$ cat config.mk
export PLATFORM = ihp-sg13g2
export DESIGN_NAME = uartlite_stream_ctrl
export DESIGN_NICKNAME = d
export VERILOG_FILES = /design/src/rtl/uartlite_stream_ctrl.sv
export SDC_FILE = /design/constraint.sdc
export NUM_CORES = 1
export LEC_CHECK = 0
export ABC_AREA = 0
export ABC_CLOCK_PERIOD_IN_PS = 1200
export BUFFER_PORTS_ARGS = -buffer_cell sg13g2_buf_2
export CORE_ASPECT_RATIO = 0.75
export CORE_MARGIN = 20
export CORE_UTILIZATION = 35
export CTS_BUF_LIST = sg13g2_buf_16
export DETAILED_ROUTE_END_ITERATION = 10
export PLACE_DENSITY = 0.63
export SYNTH_ARGS = -nofsm -noshare
export SYNTH_HDL_FRONTEND = slang
export SYNTH_SLANG_ARGS = --single-unit
export TNS_END_PERCENT = 20
$ cat constraint.sdc
create_clock -name clk -period 1.2 [get_ports clk]
set_input_delay 0.12 -clock clk [delete_from_list [all_inputs] [get_ports clk]]
set_output_delay 0.12 -clock clk [all_outputs]
set_load 0.05 [all_outputs]
$ cat src/rtl/uartlite_stream_ctrl.sv
// AXI4-Lite master for a UART Lite core: local TX/RX byte FIFOs with ready/valid streams,
// moved by a single engine that polls STAT and alternates TX/RX transfers.
module uartlite_stream_ctrl #(
  parameter int TX_DEPTH = 4,
  parameter int RX_DEPTH = 4,
  parameter int POLL_GAP = 2
) (
  input  logic                      clk,
  input  logic                      rstn,
  input  logic                      tx_valid,
  output logic                      tx_ready,
  input  logic [7:0]                tx_data,
  output logic                      rx_valid,
  input  logic                      rx_ready,
  output logic [7:0]                rx_data,
  output logic [$clog2(TX_DEPTH):0] tx_level,
  output logic [$clog2(RX_DEPTH):0] rx_level,
  output logic                      rx_overrun,
  output logic                      axi_err,
  input  logic                      err_clr,
  output logic                      axi_awvalid,
  input  logic                      axi_awready,
  output logic [3:0]                axi_awaddr,
  output logic [2:0]                axi_awprot,
  output logic                      axi_wvalid,
  input  logic                      axi_wready,
  output logic [31:0]               axi_wdata,
  output logic [3:0]                axi_wstrb,
  input  logic                      axi_bvalid,
  output logic                      axi_bready,
  input  logic [1:0]                axi_bresp,
  output logic                      axi_arvalid,
  input  logic                      axi_arready,
  output logic [3:0]                axi_araddr,
  output logic [2:0]                axi_arprot,
  input  logic                      axi_rvalid,
  output logic                      axi_rready,
  input  logic [31:0]               axi_rdata,
  input  logic [1:0]                axi_rresp
);
  localparam int TXW = $clog2(TX_DEPTH);
  localparam int RXW = $clog2(RX_DEPTH);
  localparam logic [3:0] ADDR_RX = 4'h0, ADDR_TX = 4'h4, ADDR_STAT = 4'h8;
  // GAP plus the following IDLE cycle together make up the POLL_GAP idle cycles.
  localparam int GAP_LOAD = (POLL_GAP > 1) ? POLL_GAP - 2 : 0;

  typedef enum logic [3:0] {IDLE, ST_AR, ST_R, DECIDE, TX_AW_W, TX_B, RX_AR, RX_R, GAP} state_t;
  localparam state_t AFTER_POLL = (POLL_GAP > 1) ? GAP : IDLE;

  state_t state, state_nxt;

  logic [7:0]     tx_mem [TX_DEPTH];
  logic [TXW-1:0] tx_wr, tx_rd;
  logic           tx_push, tx_pop;
  logic [7:0]     rx_mem [RX_DEPTH];
  logic [RXW-1:0] rx_wr, rx_rd;
  logic           rx_push, rx_pop, rx_full;

  logic       stat_rx, stat_full, aw_done, w_done, prio_rx;
  logic [7:0] gap_cnt;
  logic       can_tx, can_rx, dec_tx, dec_rx, b_err, r_err, stat_ok;
  logic       unused_rdata;

  assign tx_ready = tx_level != (TXW+1)'(TX_DEPTH);
  assign tx_push  = tx_valid && tx_ready;
  assign rx_full  = rx_level == (RXW+1)'(RX_DEPTH);
  assign rx_valid = rx_level != '0;
  assign rx_pop   = rx_valid && rx_ready;
  assign rx_data  = rx_mem[rx_rd];

  always_ff @(posedge clk) begin
    if (!rstn) begin
      tx_wr    <= '0;
      tx_rd    <= '0;
      tx_level <= '0;
      rx_wr    <= '0;
      rx_rd    <= '0;
      rx_level <= '0;
    end else begin
      if (tx_push) tx_wr <= tx_wr + TXW'(1);
      if (tx_pop)  tx_rd <= tx_rd + TXW'(1);
      tx_level <= tx_level + (TXW+1)'(tx_push) - (TXW+1)'(tx_pop);
      if (rx_push) rx_wr <= rx_wr + RXW'(1);
      if (rx_pop)  rx_rd <= rx_rd + RXW'(1);
      rx_level <= rx_level + (RXW+1)'(rx_push) - (RXW+1)'(rx_pop);
    end
  end

  always_ff @(posedge clk) begin
    if (tx_push) tx_mem[tx_wr] <= tx_data;
    if (rx_push) rx_mem[rx_wr] <= axi_rdata[7:0];
  end

  assign axi_awaddr = ADDR_TX;
  assign axi_awprot = 3'b000;
  assign axi_arprot = 3'b000;
  assign axi_wstrb  = 4'b0001;
  assign axi_wdata  = {24'd0, tx_mem[tx_rd]};

  assign can_tx  = (tx_level != '0) && !stat_full;
  assign can_rx  = stat_rx && !rx_full;
  assign b_err   = axi_bvalid && axi_bready && (axi_bresp != 2'b00);
  assign r_err   = axi_rvalid && axi_rready && (axi_rresp != 2'b00);
  assign stat_ok = (state == ST_R) && axi_rvalid && (axi_rresp == 2'b00);
  assign unused_rdata = ^axi_rdata[31:8];

  always_ff @(posedge clk) begin
    if (!rstn) state <= IDLE;
    else       state <= state_nxt;
  end

  always_comb begin
    state_nxt   = state;
    axi_awvalid = 1'b0;
    axi_wvalid  = 1'b0;
    axi_bready  = 1'b0;
    axi_arvalid = 1'b0;
    axi_araddr  = ADDR_RX;
    axi_rready  = 1'b0;
    tx_pop      = 1'b0;
    rx_push     = 1'b0;
    dec_tx      = 1'b0;
    dec_rx      = 1'b0;
    case (state)
      IDLE: if ((tx_level != '0) || !rx_full) state_nxt = ST_AR;
      ST_AR: begin
        axi_arvalid = 1'b1;
        axi_araddr  = ADDR_STAT;
        if (axi_arready) state_nxt = ST_R;
      end
      ST_R: begin
        axi_rready = 1'b1;
        if (axi_rvalid) state_nxt = (axi_rresp != 2'b00) ? AFTER_POLL : DECIDE;
      end
      DECIDE: begin
        if (can_tx && (!prio_rx || !can_rx)) begin
          dec_tx    = 1'b1;
          state_nxt = TX_AW_W;
        end else if (can_rx) begin
          dec_rx    = 1'b1;
          state_nxt = RX_AR;
        end else begin
          state_nxt = AFTER_POLL;
        end
      end
      TX_AW_W: begin
        axi_awvalid = !aw_done;
        axi_wvalid  = !w_done;
        if ((aw_done || axi_awready) && (w_done || axi_wready)) state_nxt = TX_B;
      end
      TX_B: begin
        axi_bready = 1'b1;
        if (axi_bvalid) begin
          tx_pop    = 1'b1;
          state_nxt = IDLE;
        end
      end
      RX_AR: begin
        axi_arvalid = 1'b1;
        axi_araddr  = ADDR_RX;
        if (axi_arready) state_nxt = RX_R;
      end
      RX_R: begin
        axi_rready = 1'b1;
        if (axi_rvalid) begin
          rx_push   = axi_rresp == 2'b00;
          state_nxt = IDLE;
        end
      end
      GAP:     if (gap_cnt == 8'd0) state_nxt = IDLE;
      default: state_nxt = IDLE;
    endcase
  end

  always_ff @(posedge clk) begin
    if (!rstn) begin
      stat_rx    <= 1'b0;
      stat_full  <= 1'b0;
      aw_done    <= 1'b0;
      w_done     <= 1'b0;
      prio_rx    <= 1'b0;
      gap_cnt    <= 8'(GAP_LOAD);
      axi_err    <= 1'b0;
      rx_overrun <= 1'b0;
    end else begin
      if (stat_ok) begin
        stat_rx   <= axi_rdata[0];
        stat_full <= axi_rdata[3];
      end
      aw_done <= (state == TX_AW_W) && (aw_done || axi_awready);
      w_done  <= (state == TX_AW_W) && (w_done || axi_wready);
      if (dec_tx)      prio_rx <= 1'b1;
      else if (dec_rx) prio_rx <= 1'b0;
      gap_cnt <= (state == GAP) ? gap_cnt - 8'd1 : 8'(GAP_LOAD);
      if (b_err || r_err) axi_err <= 1'b1;
      else if (err_clr)   axi_err <= 1'b0;
      if (stat_ok && axi_rdata[5]) rx_overrun <= 1'b1;
      else if (err_clr)            rx_overrun <= 1'b0;
    end
  end
endmodule

Word level (Yosys, flattened, before mapping). Memories as Yosys holds them, arrays and structs flattened. A register that Yosys moved wholly into a read port is not among the register bits. Cells that the tools add are included.

Add/sub/neg operators: 9. $mul: 0. Div/mod/pow operators: 0. Order comparisons: 0. Equal/unequal tests: 18. Shift operators: 0. Multiplexer cells: 40. Bitwise logic cells: 0. Reduce and logical (&&, ||, !) cells: 40.

Operators with widths (count): two-way mux 4 bit (12); one-hot mux 4 bit (9 select lines) (1); two-way mux 1 bit (23); == test 4 x 3 -> 1 bit, second input constant (4); inequality test 2 bit, second input constant (8); logical AND 1 bit (15); nonzero test 2 bit (5); adder 2 x 1 -> 2 bit, second input constant (4); == test 4 x 2 -> 1 bit, second input constant (2); logical NOT 8 bit (1); two-way mux 2 bit (4); AND reduction 8 bit (1); subtractor 8 x 1 -> 8 bit, second input constant (1); adder 3 x 1 -> 3 bit (2); logical NOT 1 bit (6); nonzero test 3 bit (2); subtractor 3 x 1 -> 3 bit (2); logical OR 1 bit (5); == test 4 x 1 -> 1 bit, second input constant (1); == test 4 bit, second input constant (1); logical NOT 4 bit (1); OR reduction 2 bit (2); == test 3 bit, second input constant (1); inequality test 3 bit, second input constant (1); 2 further kinds (2).

Register bits after elaboration: 33. Latch bits: 0. RAM bits: 64. Memory bits (read-only): 0. Input bits: 54. Logic and storage cells: 124. Memories kept: 2.

Memory list: rx_mem (depth 4, width 8, rd ports 1, clocked after Yosys merged registers in 1, wr ports 1, RTL line 55) `logic [7:0] rx_mem [RX_DEPTH];`; tx_mem (depth 4, width 8, rd ports 1, clocked after Yosys merged registers in 1, wr ports 1, RTL line 52) `logic [7:0] tx_mem [TX_DEPTH];`.

Longest topological paths before layout. Gate-level depths: netlist of the first run.

Word-level depth: 10. Gate-level depth with buffers: 8. Depth with buffers taken out: 5.

Worst setup path after synthesis of the first run. No wires, ideal clock.

Path kind: register to register. From: reg state[2]. To: reg axi_err. Library setup time: 0.126 ns. Data arrival time: 1.117 ns. Data required time: 1.074 ns. Slack: -0.043 ns. Stages on the path, launching flop included: 6. Buffers on the path: 1. Cell sequence: dfrbpq_1 -> buf_16 -> xor2_1 -> nor3_1 -> a21oi_1 -> nor2_1.

Cells in the longest elaborated chain, start to end: 7. Elaborated cells on any way between the ends: 13. Classes of those cells: eq/ne (3); mux (3); reduce/logical (7).

RTL lines: start: declaration (RTL line 50) `state_t state, state_nxt;`; start signal: assignment (RTL line 109) `else state <= state_nxt;`; == test 4 x 2 -> 1 bit or == test 4 x 3 -> 1 bit (tied branches) (RTL line 124) `case (state)`; OR reduction 2 bit (no source line) *; two-way mux 1 bit * (RTL line 124); via axi_rready (RTL line 37) `output logic axi_rready,`; logical AND 1 bit * (2 in a row) (RTL line 103) `assign r_err = axi_rvalid && axi_rready && (axi_rresp != 2'b00);`; logical OR 1 bit * (RTL line 195) `if (b_err || r_err) axi_err <= 1'b1;`; two-way mux 1 bit or nonzero test 2 bit (tied branches); end signal: assignment (RTL line 183) `axi_err <= 1'b0;`; end signal: assignment (RTL line 195); end signal: assignment (RTL line 196) `else if (err_clr) axi_err <= 1'b0;`; end: declaration (RTL line 19) `output logic axi_err,`.

Mark *: on every way through the listed nets, which the timed path passes. The rest lies on a longest branch. A chain may end at the register's enable or synchronous reset.

Worst setup path after layout of the first run.
From: reg state[0]. To: reg state[0].

Cells in the longest elaborated chain, start to end: 3. Elaborated cells on any way between the ends: 19. Classes of those cells: eq/ne (16); mux (1); reduce/logical (2).

RTL lines (RTL line): == test 4 bit (tied with other cells) (124); inequality test 2 bit (no source line); AND reduction 8 bit (no source line).

Several ways; a longest one is shown, not always the timed one.

==> impl_metrics.json, run 1 <==
{
  "dpl.hpwl_um": 12800,
  "number_of_antenna_violations_at_the_first_check_in_global_routing": 0,
  "ir_worst_vdd_mv": 12.4,
  "r2r_slack_ps": -70,
  "power_switching_mw": 2.20,
  "largest_family_of_logic_cells_by_synthesized_area": "multiplexers",
  "placement_rows": 36,
  "detail_route.drc_violations": 0,
  "power.switching_fraction_pct": 21.5,
  "finClkSkew_ps": 4.91,
  "global_route_wire_length_before_repair_um": 24800,
  "gr-usage-all-layers_pct": 5.50,
  "core-area_um2": 25300,
  "critical_path.top_delay_family": "simple AND/OR/NAND/NOR gates",
  "yosys.area_share.xor_xnor_pct": 2.55,
  "synth.most_common_cell": "sg13g2_dfrbpq_1",
  "tmin_final_ps": 1270,
  "pwr-share-clk_pct": 29.9,
  "number_of_global_route_vias_before_repair": 3596,
  "critical_path_required_ps": 1300,
  "critPathSlowestCell": "sg13g2_nor4_1",
  "dp_cells": 602,
  "setup_slack_ps": -66.8,
  "drtAntennaViolNets": 0,
  "drive_gt1_share_pct": 18.1,
  "path_clk_slew_ps": 30,
  "run_status": "finished, violations left",
  "critPathArrivalTime_ps": 1360,
  "h-tree-depth": 4,
  "number_of_setup_violations_in_the_final_report": 2,
  "initial_cell_density_of_the_core_pct": 36.0,
  "clock_buffer_count_from_cts": 17,
  "grt_start_max_net_pins": 17,
  "rsz0062_at_grt": "yes",
  "cts.sinks": 101,
  "finalNonFillerCells": 634,
  "timing.critical_path.fanout_max": 6,
  "cap_violations": 0,
  "distinct_cell_type_count_after_synthesis": 40,
  "cp_cell_sequence": "buf_1, nor4_1, nand2_1, nand3_1, buf_2, mux2_1",
  "worst_pin_slew_ps": 319,
  "cts_buffer_depth": 2,
  "fin_nets": 679,
  "routed_wire_length_per_instance_um": 26.0,
  "max_stage_delay_ps": 310,
  "fin_util_pct": 45.2,
  "area_fraction_in_compound_gates_after_synthesis_pct": 3.17,
  "floorplan.die_area_um2": 40700,
  "syn_area_um2": 9110,
  "final_min_period_over_clock_period_pct": 106,
  "port-buffer-count": 61,
  "synth_largest_type_area_fraction_pct": 54.3,
  "dieWidth_um": 226,
  "overflow": 0,
  "power_frac_seq_pct": 52.0,
  "finalMaxSlewViolations": 0,
  "vias": 3355,
  "clock_tree_from_tritoncts": "done",
  "end_kind": "flop",
  "tap-cell-count": 0,
  "gp_congestion": 0.521,
  "synthesis.instances": 432,
  "synthDominantAreaCellType": "sg13g2_dfrbpq_1",
  "vias_per_cell": 5.29,
  "worst_setup_path_start_kind": "flop",
  "muxShareOfSynthArea_pct": 20.3,
  "synth-seq-area-share_pct": 54.3,
  "drt_first_pass_iters": 4,
  "power.static_leakage_nw": 940,
  "setup.worst_path.class": "flop to flop",
  "dp_slack_ps": -48.7,
  "timing_hold_violations_final": 0,
  "num_io_pins": 127,
  "cellPowerDensity_nw_per_um2": 897,
  "holdCritPathClass": "input port to flop",
  "post_synth_top_cells": "sg13g2_dfrbpq_1, sg13g2_mux2_1, sg13g2_buf_1, sg13g2_nor2_1, sg13g2_mux4_1",
  "synth_simple_gate_area_share_pct": 12.2,
  "floorplan.die.height_um": 180,
  "num_antenna_cells": 0,
  "comb_power_share_pct": 18.0,
  "netlist_top_cells_area": "sg13g2_dfrbpq_1, sg13g2_mux2_1, sg13g2_mux4_1",
  "violations_in_the_final_reports": "max-fanout violations, negative setup slack",
  "count_of_yosys_warnings_during_synthesis": 1,
  "total_power_mw": 10.2,
  "synth.ff_latch_count": 101,
  "drt_iter0_markers": 160,
  "pins_over_their_fanout_limit": 1,
  "timing.slew.headroom_pct": 87.3,
  "avgSynthCellArea_um2": 21.1,
  "relative_area_change_from_synthesis_to_final_layout_pct": 25.4,
  "max_clock_freq_mhz": 789,
  "synth_ff_type": "sg13g2_dfrbpq_1",
  "cts_hold_repair.buffers": 0,
  "worstSkewPairLatency_ps": 220,
  "detail_route.wirelength_um": 16500,
  "cp_num_buf_inv": 2,
  "cell_at_the_root_of_the_clock_tree": "sg13g2_buf_16",
  "internal_power_mw": 8.04
}
## per-layer routing
layer | routed length (um) | vias up | global-route usage [%]
Metal5 | 0 | - | 0
Metal4 | 354 | 0 | 0.234
Metal3 | 6990 | 55 | 8.71
Metal2 | 9140 | 1496 | 13.7
Metal1 | - | 1804 | -
## layout by cell type (no fill, tap or decap), types with 3 or more instances in the layout
cell type        instances
sg13g2_buf_1            21
sg13g2_buf_4             7
sg13g2_and4_1            3
sg13g2_nor3_1            7
sg13g2_dfrbpq_2          4
sg13g2_nand2_1          11
sg13g2_o21ai_1          10
sg13g2_xnor2_1           9
sg13g2_or2_1             3
sg13g2_a21oi_1          12
sg13g2_buf_8             8
sg13g2_and3_1            3
sg13g2_inv_1            23
sg13g2_xor2_1            7
sg13g2_dfrbpq_1         97
sg13g2_or3_1             4
sg13g2_nand3_1          13
sg13g2_nand3b_1          3
sg13g2_buf_2            65
sg13g2_buf_16           17
sg13g2_nor2_1           32
sg13g2_nor2b_1           6
sg13g2_and2_1            9
sg13g2_tielo            39
sg13g2_nor3_2            3
sg13g2_nand2b_1          9
sg13g2_mux4_1           16
sg13g2_a21o_1            3
sg13g2_nor4_1            4
sg13g2_tiehi           103
sg13g2_mux2_1           67
## metrics by stage
step                hold slack [ps]  cell area, um^2  setup TNS [ps]
detailed placement              282            10500            -400
global route                   85.1            11400            -200
global placement                281            10500            -100
floorplan                       233            10100               0
finish                         98.8            11400            -130
CTS                            82.3            11300               0
## cell families after synthesis
kind of cell    Yosys count
simple gates            121
flops                   101
mux                      84
buf+inv                  79
compound gates           29
xor+xnor                 16
other cells               2
## final timing paths
check,cells past startpoint,end,from
setup / recovery,6,state[0]$_SDFFE_PN0P_,state[0]$_SDFFE_PN0P_
hold / removal,3,aw_done$_SDFF_PN0_,axi_awready
setup reg to reg,6,state[0]$_SDFFE_PN0P_,state[0]$_SDFFE_PN0P_
hold reg to reg,2,rx_mem[3][5]$_DFFE_PP_,rx_mem[3][5]$_DFFE_PP_
## power groups by stage
stage / combinational (mW) / clock, mW / sequential [mW]
2_1_floorplan: 1.42 / 0 / 5.32
3_3_place_gp: 1.68 / 0 / 5.35
3_5_place_dp: 1.71 / 0 / 5.37
4_1_cts: 1.75 / 3.13 / 5.33
5_1_grt: 1.98 / 3.26 / 5.37
6_report: 1.85 / 3.07 / 5.33
## layout make-up
type / instances / area, um^2
sequential: 101 / 4960
tie: 142 / 1030
inverter: 12 / 65.3
timing repair buffer: 101 / 1030
clock buffer: 17 / 771
multi-input combinational: 250 / 3510
clock inverter: 11 / 59.9
fill: 1450 / 13900
## registers in the layout, summed over array words and instances, names as in the netlist, 2 cells and up, named ones only
signal / flops
gap_cnt: 8
rx_level: 3
rx_mem: 32
rx_rd: 2
rx_wr: 2
state: 4
tx_level: 3
tx_mem: 32
tx_rd: 2
tx_wr: 2
## what timing repair did
item                                    in CTS  in global routing
setup buffers                                2                  3
gates resized for setup                      6                 11
pin swaps                                    1                  3
endpoints found under the setup margin      17                 31
## tightest hold or removal path, cell delays in order
cell and delay, ps:
sg13g2_buf_2 60, sg13g2_nor2_1 50, sg13g2_nor2_1 40
(Power assumes the default switching activity.)
==> run 2: changes to the inputs <==
--- a/config.mk
+++ b/config.mk
@@ -7,13 +7,13 @@
 export LEC_CHECK = 0
 export ABC_AREA = 0
 export ABC_CLOCK_PERIOD_IN_PS = 1200
-export BUFFER_PORTS_ARGS = -buffer_cell sg13g2_buf_2
-export CORE_ASPECT_RATIO = 0.75
+export CORE_ASPECT_RATIO = 2
 export CORE_MARGIN = 20
 export CORE_UTILIZATION = 35
 export CTS_BUF_LIST = sg13g2_buf_16
 export DETAILED_ROUTE_END_ITERATION = 10
-export PLACE_DENSITY = 0.63
+export DONT_BUFFER_PORTS = 1
+export PLACE_DENSITY = 0.57
 export SYNTH_ARGS = -nofsm -noshare
 export SYNTH_HDL_FRONTEND = slang
 export SYNTH_SLANG_ARGS = --single-unit
==> run 2 against run 1 <==
  * The run ends with max-fanout violations unresolved
  * Utilization fell by 1.4 points
  * Setup slack improved by 120 ps
  * Final area fell by 2.7%
  * Sequential power barely moved
  * Non-clock buffer count fell by 39
  * Largest power group unchanged
  * Highest routed layer unchanged
==> impl_metrics.json, run 2 (synthesis results as in run 1) <==
{
  "wirelength_metal2_um": 8910,
  "hold_path_end": "tx_mem[0][1]$_DFFE_PP_",
  "worst_setup_path_start_kind": "flop",
  "num_io_pins": 127,
  "r2r_slack_ps": 50,
  "gp_congestion": 0.554,
  "relative_area_change_from_synthesis_to_final_layout_pct": 22.0,
  "worst_r2r_path_depth": 5,
  "vias": 3190,
  "hp-start": "tx_data[1]",
  "cts.sinks": 101,
  "dp_slack_ps": -106,
  "clock_tree_from_tritoncts": "done",
  "detail_route.wirelength_um": 16400,
  "port-buffer-count": 0,
  "floorplan.die_area_um2": 41300,
  "timing.slew.headroom_pct": 87.6,
  "pins_over_their_fanout_limit": 1,
  "detail_route.drc_violations": 0,
  "cap_violations": 0,
  "worst_pin_slew_ps": 310,
  "finalMaxSlewViolations": 0,
  "tap-cell-count": 0,
  "dpl.hpwl_um": 12400,
  "h-tree-depth": 4,
  "ir_worst_vdd_mv": 11.2,
  "setup.worst_path.class": "flop to flop",
  "drt_iter0_markers": 127,
  "initial_cell_density_of_the_core_pct": 35.9,
  "min_path_cells": 1,
  "holdCritPathClass": "input port to flop",
  "finClkSkew_ps": 5.49,
  "dieWidth_um": 154,
  "final_min_period_over_clock_period_pct": 95.8,
  "fin_util_pct": 43.8,
  "clock_buffer_count_from_cts": 17,
  "mostFrequentLayoutCell": "sg13g2_tiehi",
  "placement_rows": 59,
  "cell_at_the_root_of_the_clock_tree": "sg13g2_buf_16",
  "fin_nets": 640,
  "overflow": 0,
  "max_clock_freq_mhz": 870,
  "number_of_antenna_violations_at_the_first_check_in_global_routing": 0,
  "number_of_setup_violations_in_the_final_report": 0,
  "minimum_hold_slack_ps": 31.8,
  "violations_in_the_final_reports": "max-fanout violations",
  "wl_metal3_um": 7250,
  "timing.critical_path.fanout_max": 8,
  "global_route_wire_length_before_repair_um": 25000,
  "core-area_um2": 25400,
  "timing_hold_violations_final": 0,
  "gr-usage-all-layers_pct": 5.53,
  "path_clk_slew_ps": 30,
  "floorplan.die.height_um": 268,
  "run_status": "finished, violations left",
  "final_cell_mix": "sg13g2_tiehi, sg13g2_dfrbpq_1, sg13g2_mux2_1",
  "cellPowerDensity_nw_per_um2": 916,
  "drtAntennaViolNets": 0,
  "num_antenna_cells": 0,
  "reg2reg_from": "state[2]$_SDFFE_PN0P_",
  "worstReg2RegEnd": "rx_mem[3][3]$_DFFE_PP_",
  "metal4_length_um": 223,
  "drive_gt1_share_pct": 10.4,
  "routed_wire_length_per_instance_um": 27.3,
  "cts_buffer_depth": 2,
  "dp_cells": 554,
  "largestRegisters": "rx_mem: 32 flops, tx_mem: 32 flops, gap_cnt: 8 flops",
  "finalNonFillerCells": 599,
  "power.static_leakage_nw": 960,
  "rsz0062_at_grt": "yes",
  "critPathArrivalTime_ps": 1240,
  "setup_slack_ps": 50.1,
  "tmin_final_ps": 1150,
  "number_of_global_route_vias_before_repair": 3534,
  "grt_start_max_net_pins": 17,
  "vias_per_cell": 5.33,
  "worstSkewPairLatency_ps": 220,
  "drt_first_pass_iters": 4,
  "critical_path_required_ps": 1290,
  "end_kind": "flop",
  "final.setup.tns_ps": 0
}
[run 2: cell types whose count changed in the layout (fill, tap and decap cells not counted), sizes merged]
cell and change:
dlygate4sd3 +8, inv +4, buf -47
[run 2: worst max-delay path, stage by stage (launching register included)]
cell	delay, ps
sg13g2_dfrbpq_1	180
sg13g2_nor2b_2	180
sg13g2_and4_2	250
sg13g2_nand3_1	130
sg13g2_buf_4	150
sg13g2_mux2_1	150
[run 2: final cells by class]
cell class,count,area (um^2)
clock buffers,17,771
fillers,1490,14300
multi-input cells,250,3520
clock inverters,15,81.6
inverters,12,67.1
flip-flops and latches,101,4960
tie cells,142,1030
repair buffers,62,693
[run 2: worst max-delay path by stage]
stage                           startpoint                      to  slack, ps  depth (start not counted)
floorplan            state[2]$_SDFFE_PN0P_  rx_mem[1][0]$_DFFE_PP_          9                          8
global placement     state[0]$_SDFFE_PN0P_  tx_level[1]$_SDFF_PN0_       -100                          6
detailed placement   state[0]$_SDFFE_PN0P_  tx_level[1]$_SDFF_PN0_       -110                          6
CTS                  state[2]$_SDFFE_PN0P_              axi_wvalid         -8                          5
global route        tx_level[0]$_SDFF_PN0_   state[1]$_SDFFE_PN0P_        -20                          6
finish               state[2]$_SDFFE_PN0P_  rx_mem[3][3]$_DFFE_PP_         50                          5
[run 2: metal layers]
metal	track usage (%)	vias up	part of all wire, %
Metal1	-	1741	-
Metal2	13.8	1423	54
Metal5	0	-	0
Metal3	8.73	26	44
Metal4	0.109	0	1.4
[run 2: what timing repair did]
action	4_1_cts	5_1_grt
endpoints found under the setup margin	25	42
pin swaps	2	7
hold buffers	2	6
resized for setup	10	15
setup buffers	2	3
hold endpoints to repair	6	8
[run 2: power breakdown]
group	internal [mW]	switching (mW)	total (mW)
clock network	2.08	1.04	3.13
registers	5.15	0.202	5.35
logic	0.751	0.951	1.70
total	7.98	2.20	10.2
[run 2: metrics by stage]
step | power (mW) | cell area (um^2)
after floorplan | 6.73 | 10100
after global placement | 6.90 | 9980
after detailed placement | 6.93 | 9980
after CTS | 10.1 | 10900
after global routing | 10.5 | 11100
final | 10.2 | 11100
==> run 3: changes to the inputs <==
--- a/config.mk
+++ b/config.mk
@@ -13,7 +13,7 @@
 export CTS_BUF_LIST = sg13g2_buf_16
 export DETAILED_ROUTE_END_ITERATION = 10
 export DONT_BUFFER_PORTS = 1
-export PLACE_DENSITY = 0.57
+export PLACE_DENSITY = 0.54
 export SYNTH_ARGS = -nofsm -noshare
 export SYNTH_HDL_FRONTEND = slang
 export SYNTH_SLANG_ARGS = --single-unit
==> run 3 against run 2 <==
  * The run still ends with max-fanout violations unresolved
  * Setup slack got worse by 21 ps
  * First-iteration DRC count decreased by 1.6%
  * Critical path depth increased by 2
  * Via count increased by 2.0%
  * Largest power group unchanged
  * Critical path type unchanged
  * Clock power about the same
  * Utilization increased by 0.68 points
  * Fmax decreased by 1.8%
  * Flip-flop and latch count unchanged
  * Non-clock buffer count increased by 12
  * Combinational power increased by 5%
  * Largest cell class unchanged
==> impl_metrics.json, run 3 (synthesis results as in run 1) <==
{
  "worst_setup_path_start_kind": "flop",
  "pins_over_their_fanout_limit": 1,
  "grt_util_metal2_pct": 14.7,
  "num_antenna_cells": 0,
  "number_of_setup_violations_in_the_final_report": 0,
  "cts.sinks": 101,
  "h-tree-depth": 4,
  "power.switching_fraction_pct": 21.7,
  "relative_area_change_from_synthesis_to_final_layout_pct": 23.9,
  "global_route_wire_length_before_repair_um": 25500,
  "gr-usage-all-layers_pct": 5.66,
  "comb_power_share_pct": 17.4,
  "routed_wire_length_per_instance_um": 27.5,
  "number_of_antenna_violations_at_the_first_check_in_global_routing": 0,
  "setup.worst_path.class": "flop to flop",
  "run_status": "finished, violations left",
  "floorplan.die.height_um": 268,
  "max_clock_freq_mhz": 854,
  "ir_worst_vdd_mv": 12.8,
  "rsz0062_at_grt": "yes",
  "drive_gt1_share_pct": 11.0,
  "drt_iter0_markers": 125,
  "critPathArrivalTime_ps": 1270,
  "clock_tree_from_tritoncts": "done",
  "timing_hold_violations_final": 0,
  "grt_start_max_net_pins": 17,
  "fin_nets": 652,
  "violations_in_the_final_reports": "max-fanout violations",
  "worstSkewPairLatency_ps": 220,
  "cts_buffer_depth": 2,
  "tap-cell-count": 0,
  "critical_path_required_ps": 1300,
  "pwr-share-clk_pct": 30.6,
  "cap_violations": 0,
  "critPathSlowestCell": "sg13g2_and4_2",
  "total_power_mw": 10.3,
  "power.static_leakage_nw": 949,
  "timing.critical_path.fanout_max": 8,
  "tmin_final_ps": 1170,
  "path_clk_slew_ps": 30,
  "gp_congestion": 0.564,
  "groute.layer.metal4.usage_pct": 0,
  "placedInstanceArea_um2": 10000,
  "worst_pin_slew_ps": 329,
  "detail_route.wirelength_um": 16800,
  "end_kind": "flop",
  "timing.slew.headroom_pct": 86.9,
  "placement_rows": 59,
  "number_of_global_route_vias_before_repair": 3562,
  "drtAntennaViolNets": 0,
  "finClkSkew_ps": 8.21,
  "finalMaxSlewViolations": 0,
  "final_min_period_over_clock_period_pct": 97.6,
  "groute.layer.metal3.usage_pct": 8.65,
  "power_switching_mw": 2.23,
  "port-buffer-count": 0,
  "busiest_layer": "Metal2",
  "num_io_pins": 127,
  "final_area_um2": 11300,
  "vias": 3253,
  "largestRegisters": "rx_mem: 32 flops, tx_mem: 32 flops, gap_cnt: 8 flops",
  "cell_at_the_root_of_the_clock_tree": "sg13g2_buf_16",
  "floorplan.die_area_um2": 41300,
  "cp_cell_sequence": "nor2b_2, buf_2, and4_2, nand2_2, nor2_2, buf_8, mux2_1",
  "core-area_um2": 25400,
  "internal_power_mw": 8.02,
  "final_cell_mix": "sg13g2_tiehi, sg13g2_dfrbpq_1, sg13g2_mux2_1",
  "max_stage_delay_ps": 210,
  "power_frac_seq_pct": 51.9,
  "cellPowerDensity_nw_per_um2": 908,
  "drt_first_pass_iters": 4,
  "dieWidth_um": 154,
  "initial_cell_density_of_the_core_pct": 35.9,
  "detail_route.drc_violations": 0,
  "mostFrequentLayoutCell": "sg13g2_tiehi",
  "final.setup.tns_ps": 0,
  "dpl.hpwl_um": 12300,
  "clock_buffer_count_from_cts": 17,
  "holdCritPathClass": "input port to flop",
  "overflow": 0,
  "vias_per_cell": 5.32
}
-- run 3: changes by cell type in the layout (fill, tap and decap cells not counted), sizes merged --
| cell | before | now |
|---|---|---|
| buf | 71 | 80 |
| dlygate4sd3 | 8 | 11 |
-- run 3: repair_timing --
item | in CTS | in global routing
gates resized for setup | 7 | 17
setup endpoints to repair | 39 | 56
pin swaps | 2 | 7
hold buffers | 5 | 6
setup buffers | 5 | 10
endpoints found under the hold margin | 11 | 10
-- run 3: layout make-up --
cell class              instances  area [um^2]
multi-input cells             250         3540
tie cells                     142         1030
flip-flops and latches        101         4960
fillers                      1483        14100
clock buffers                  17          771
clock inverters                15         81.6
inverters                      12         65.3
repair buffers                 74          846
-- run 3: power groups by stage --
| stage | logic (mW) | clock network (mW) | registers (mW) |
|---|---|---|---|
| 6_report | 1.79 | 3.14 | 5.32 |
| 5_1_grt | 1.93 | 3.35 | 5.35 |
| 4_1_cts | 1.69 | 3.23 | 5.32 |
| 3_5_place_dp | 1.65 | 0 | 5.35 |
| 3_3_place_gp | 1.64 | 0 | 5.34 |
| 2_1_floorplan | 1.42 | 0 | 5.32 |
-- run 3: per-stage QoR --
step / cells / setup WS, ps / utilization (%) / hold slack [ps]
final: 611 / 29.0 / 44.5 / 11.3
after detailed placement: 553 / -95.0 / 39.5 / 215
after global routing: 611 / -46.3 / 44.5 / 0.000236
after global placement: 553 / -72.1 / 39.5 / 219
after floorplan: 572 / 9.16 / - / 233
after CTS: 595 / 1.54 / 43.5 / 1.49
-- run 3: layer usage --
layer | routed length (um) | share of wire (%)
Metal2 | 9280 | 55
Metal3 | 7320 | 44
Metal4 | 173 | 1.0
Metal5 | 0 | 0
-- run 3: path summary, 6_finish.rpt --
check / from / cells past startpoint / slack [ps] / endpoint
worst max-delay path: state[2]$_SDFFE_PN0P_ / 7 / 30 / rx_mem[1][7]$_DFFE_PP_
worst max register to register: state[2]$_SDFFE_PN0P_ / 7 / 30 / rx_mem[1][7]$_DFFE_PP_
worst min register to register: rx_mem[3][5]$_DFFE_PP_ / 2 / 290 / rx_mem[3][5]$_DFFE_PP_
worst min-delay path: rstn / 2 / 10 / state[3]$_SDFFE_PN0P_
-- run 3: critical path: cells and delay by family (launching register included) --
kind                   cells  cell delay, ps
buffers and inverters      2             200
AND/OR/NAND/NOR            4             480
multiplexers               1             160
flip-flops                 1             190
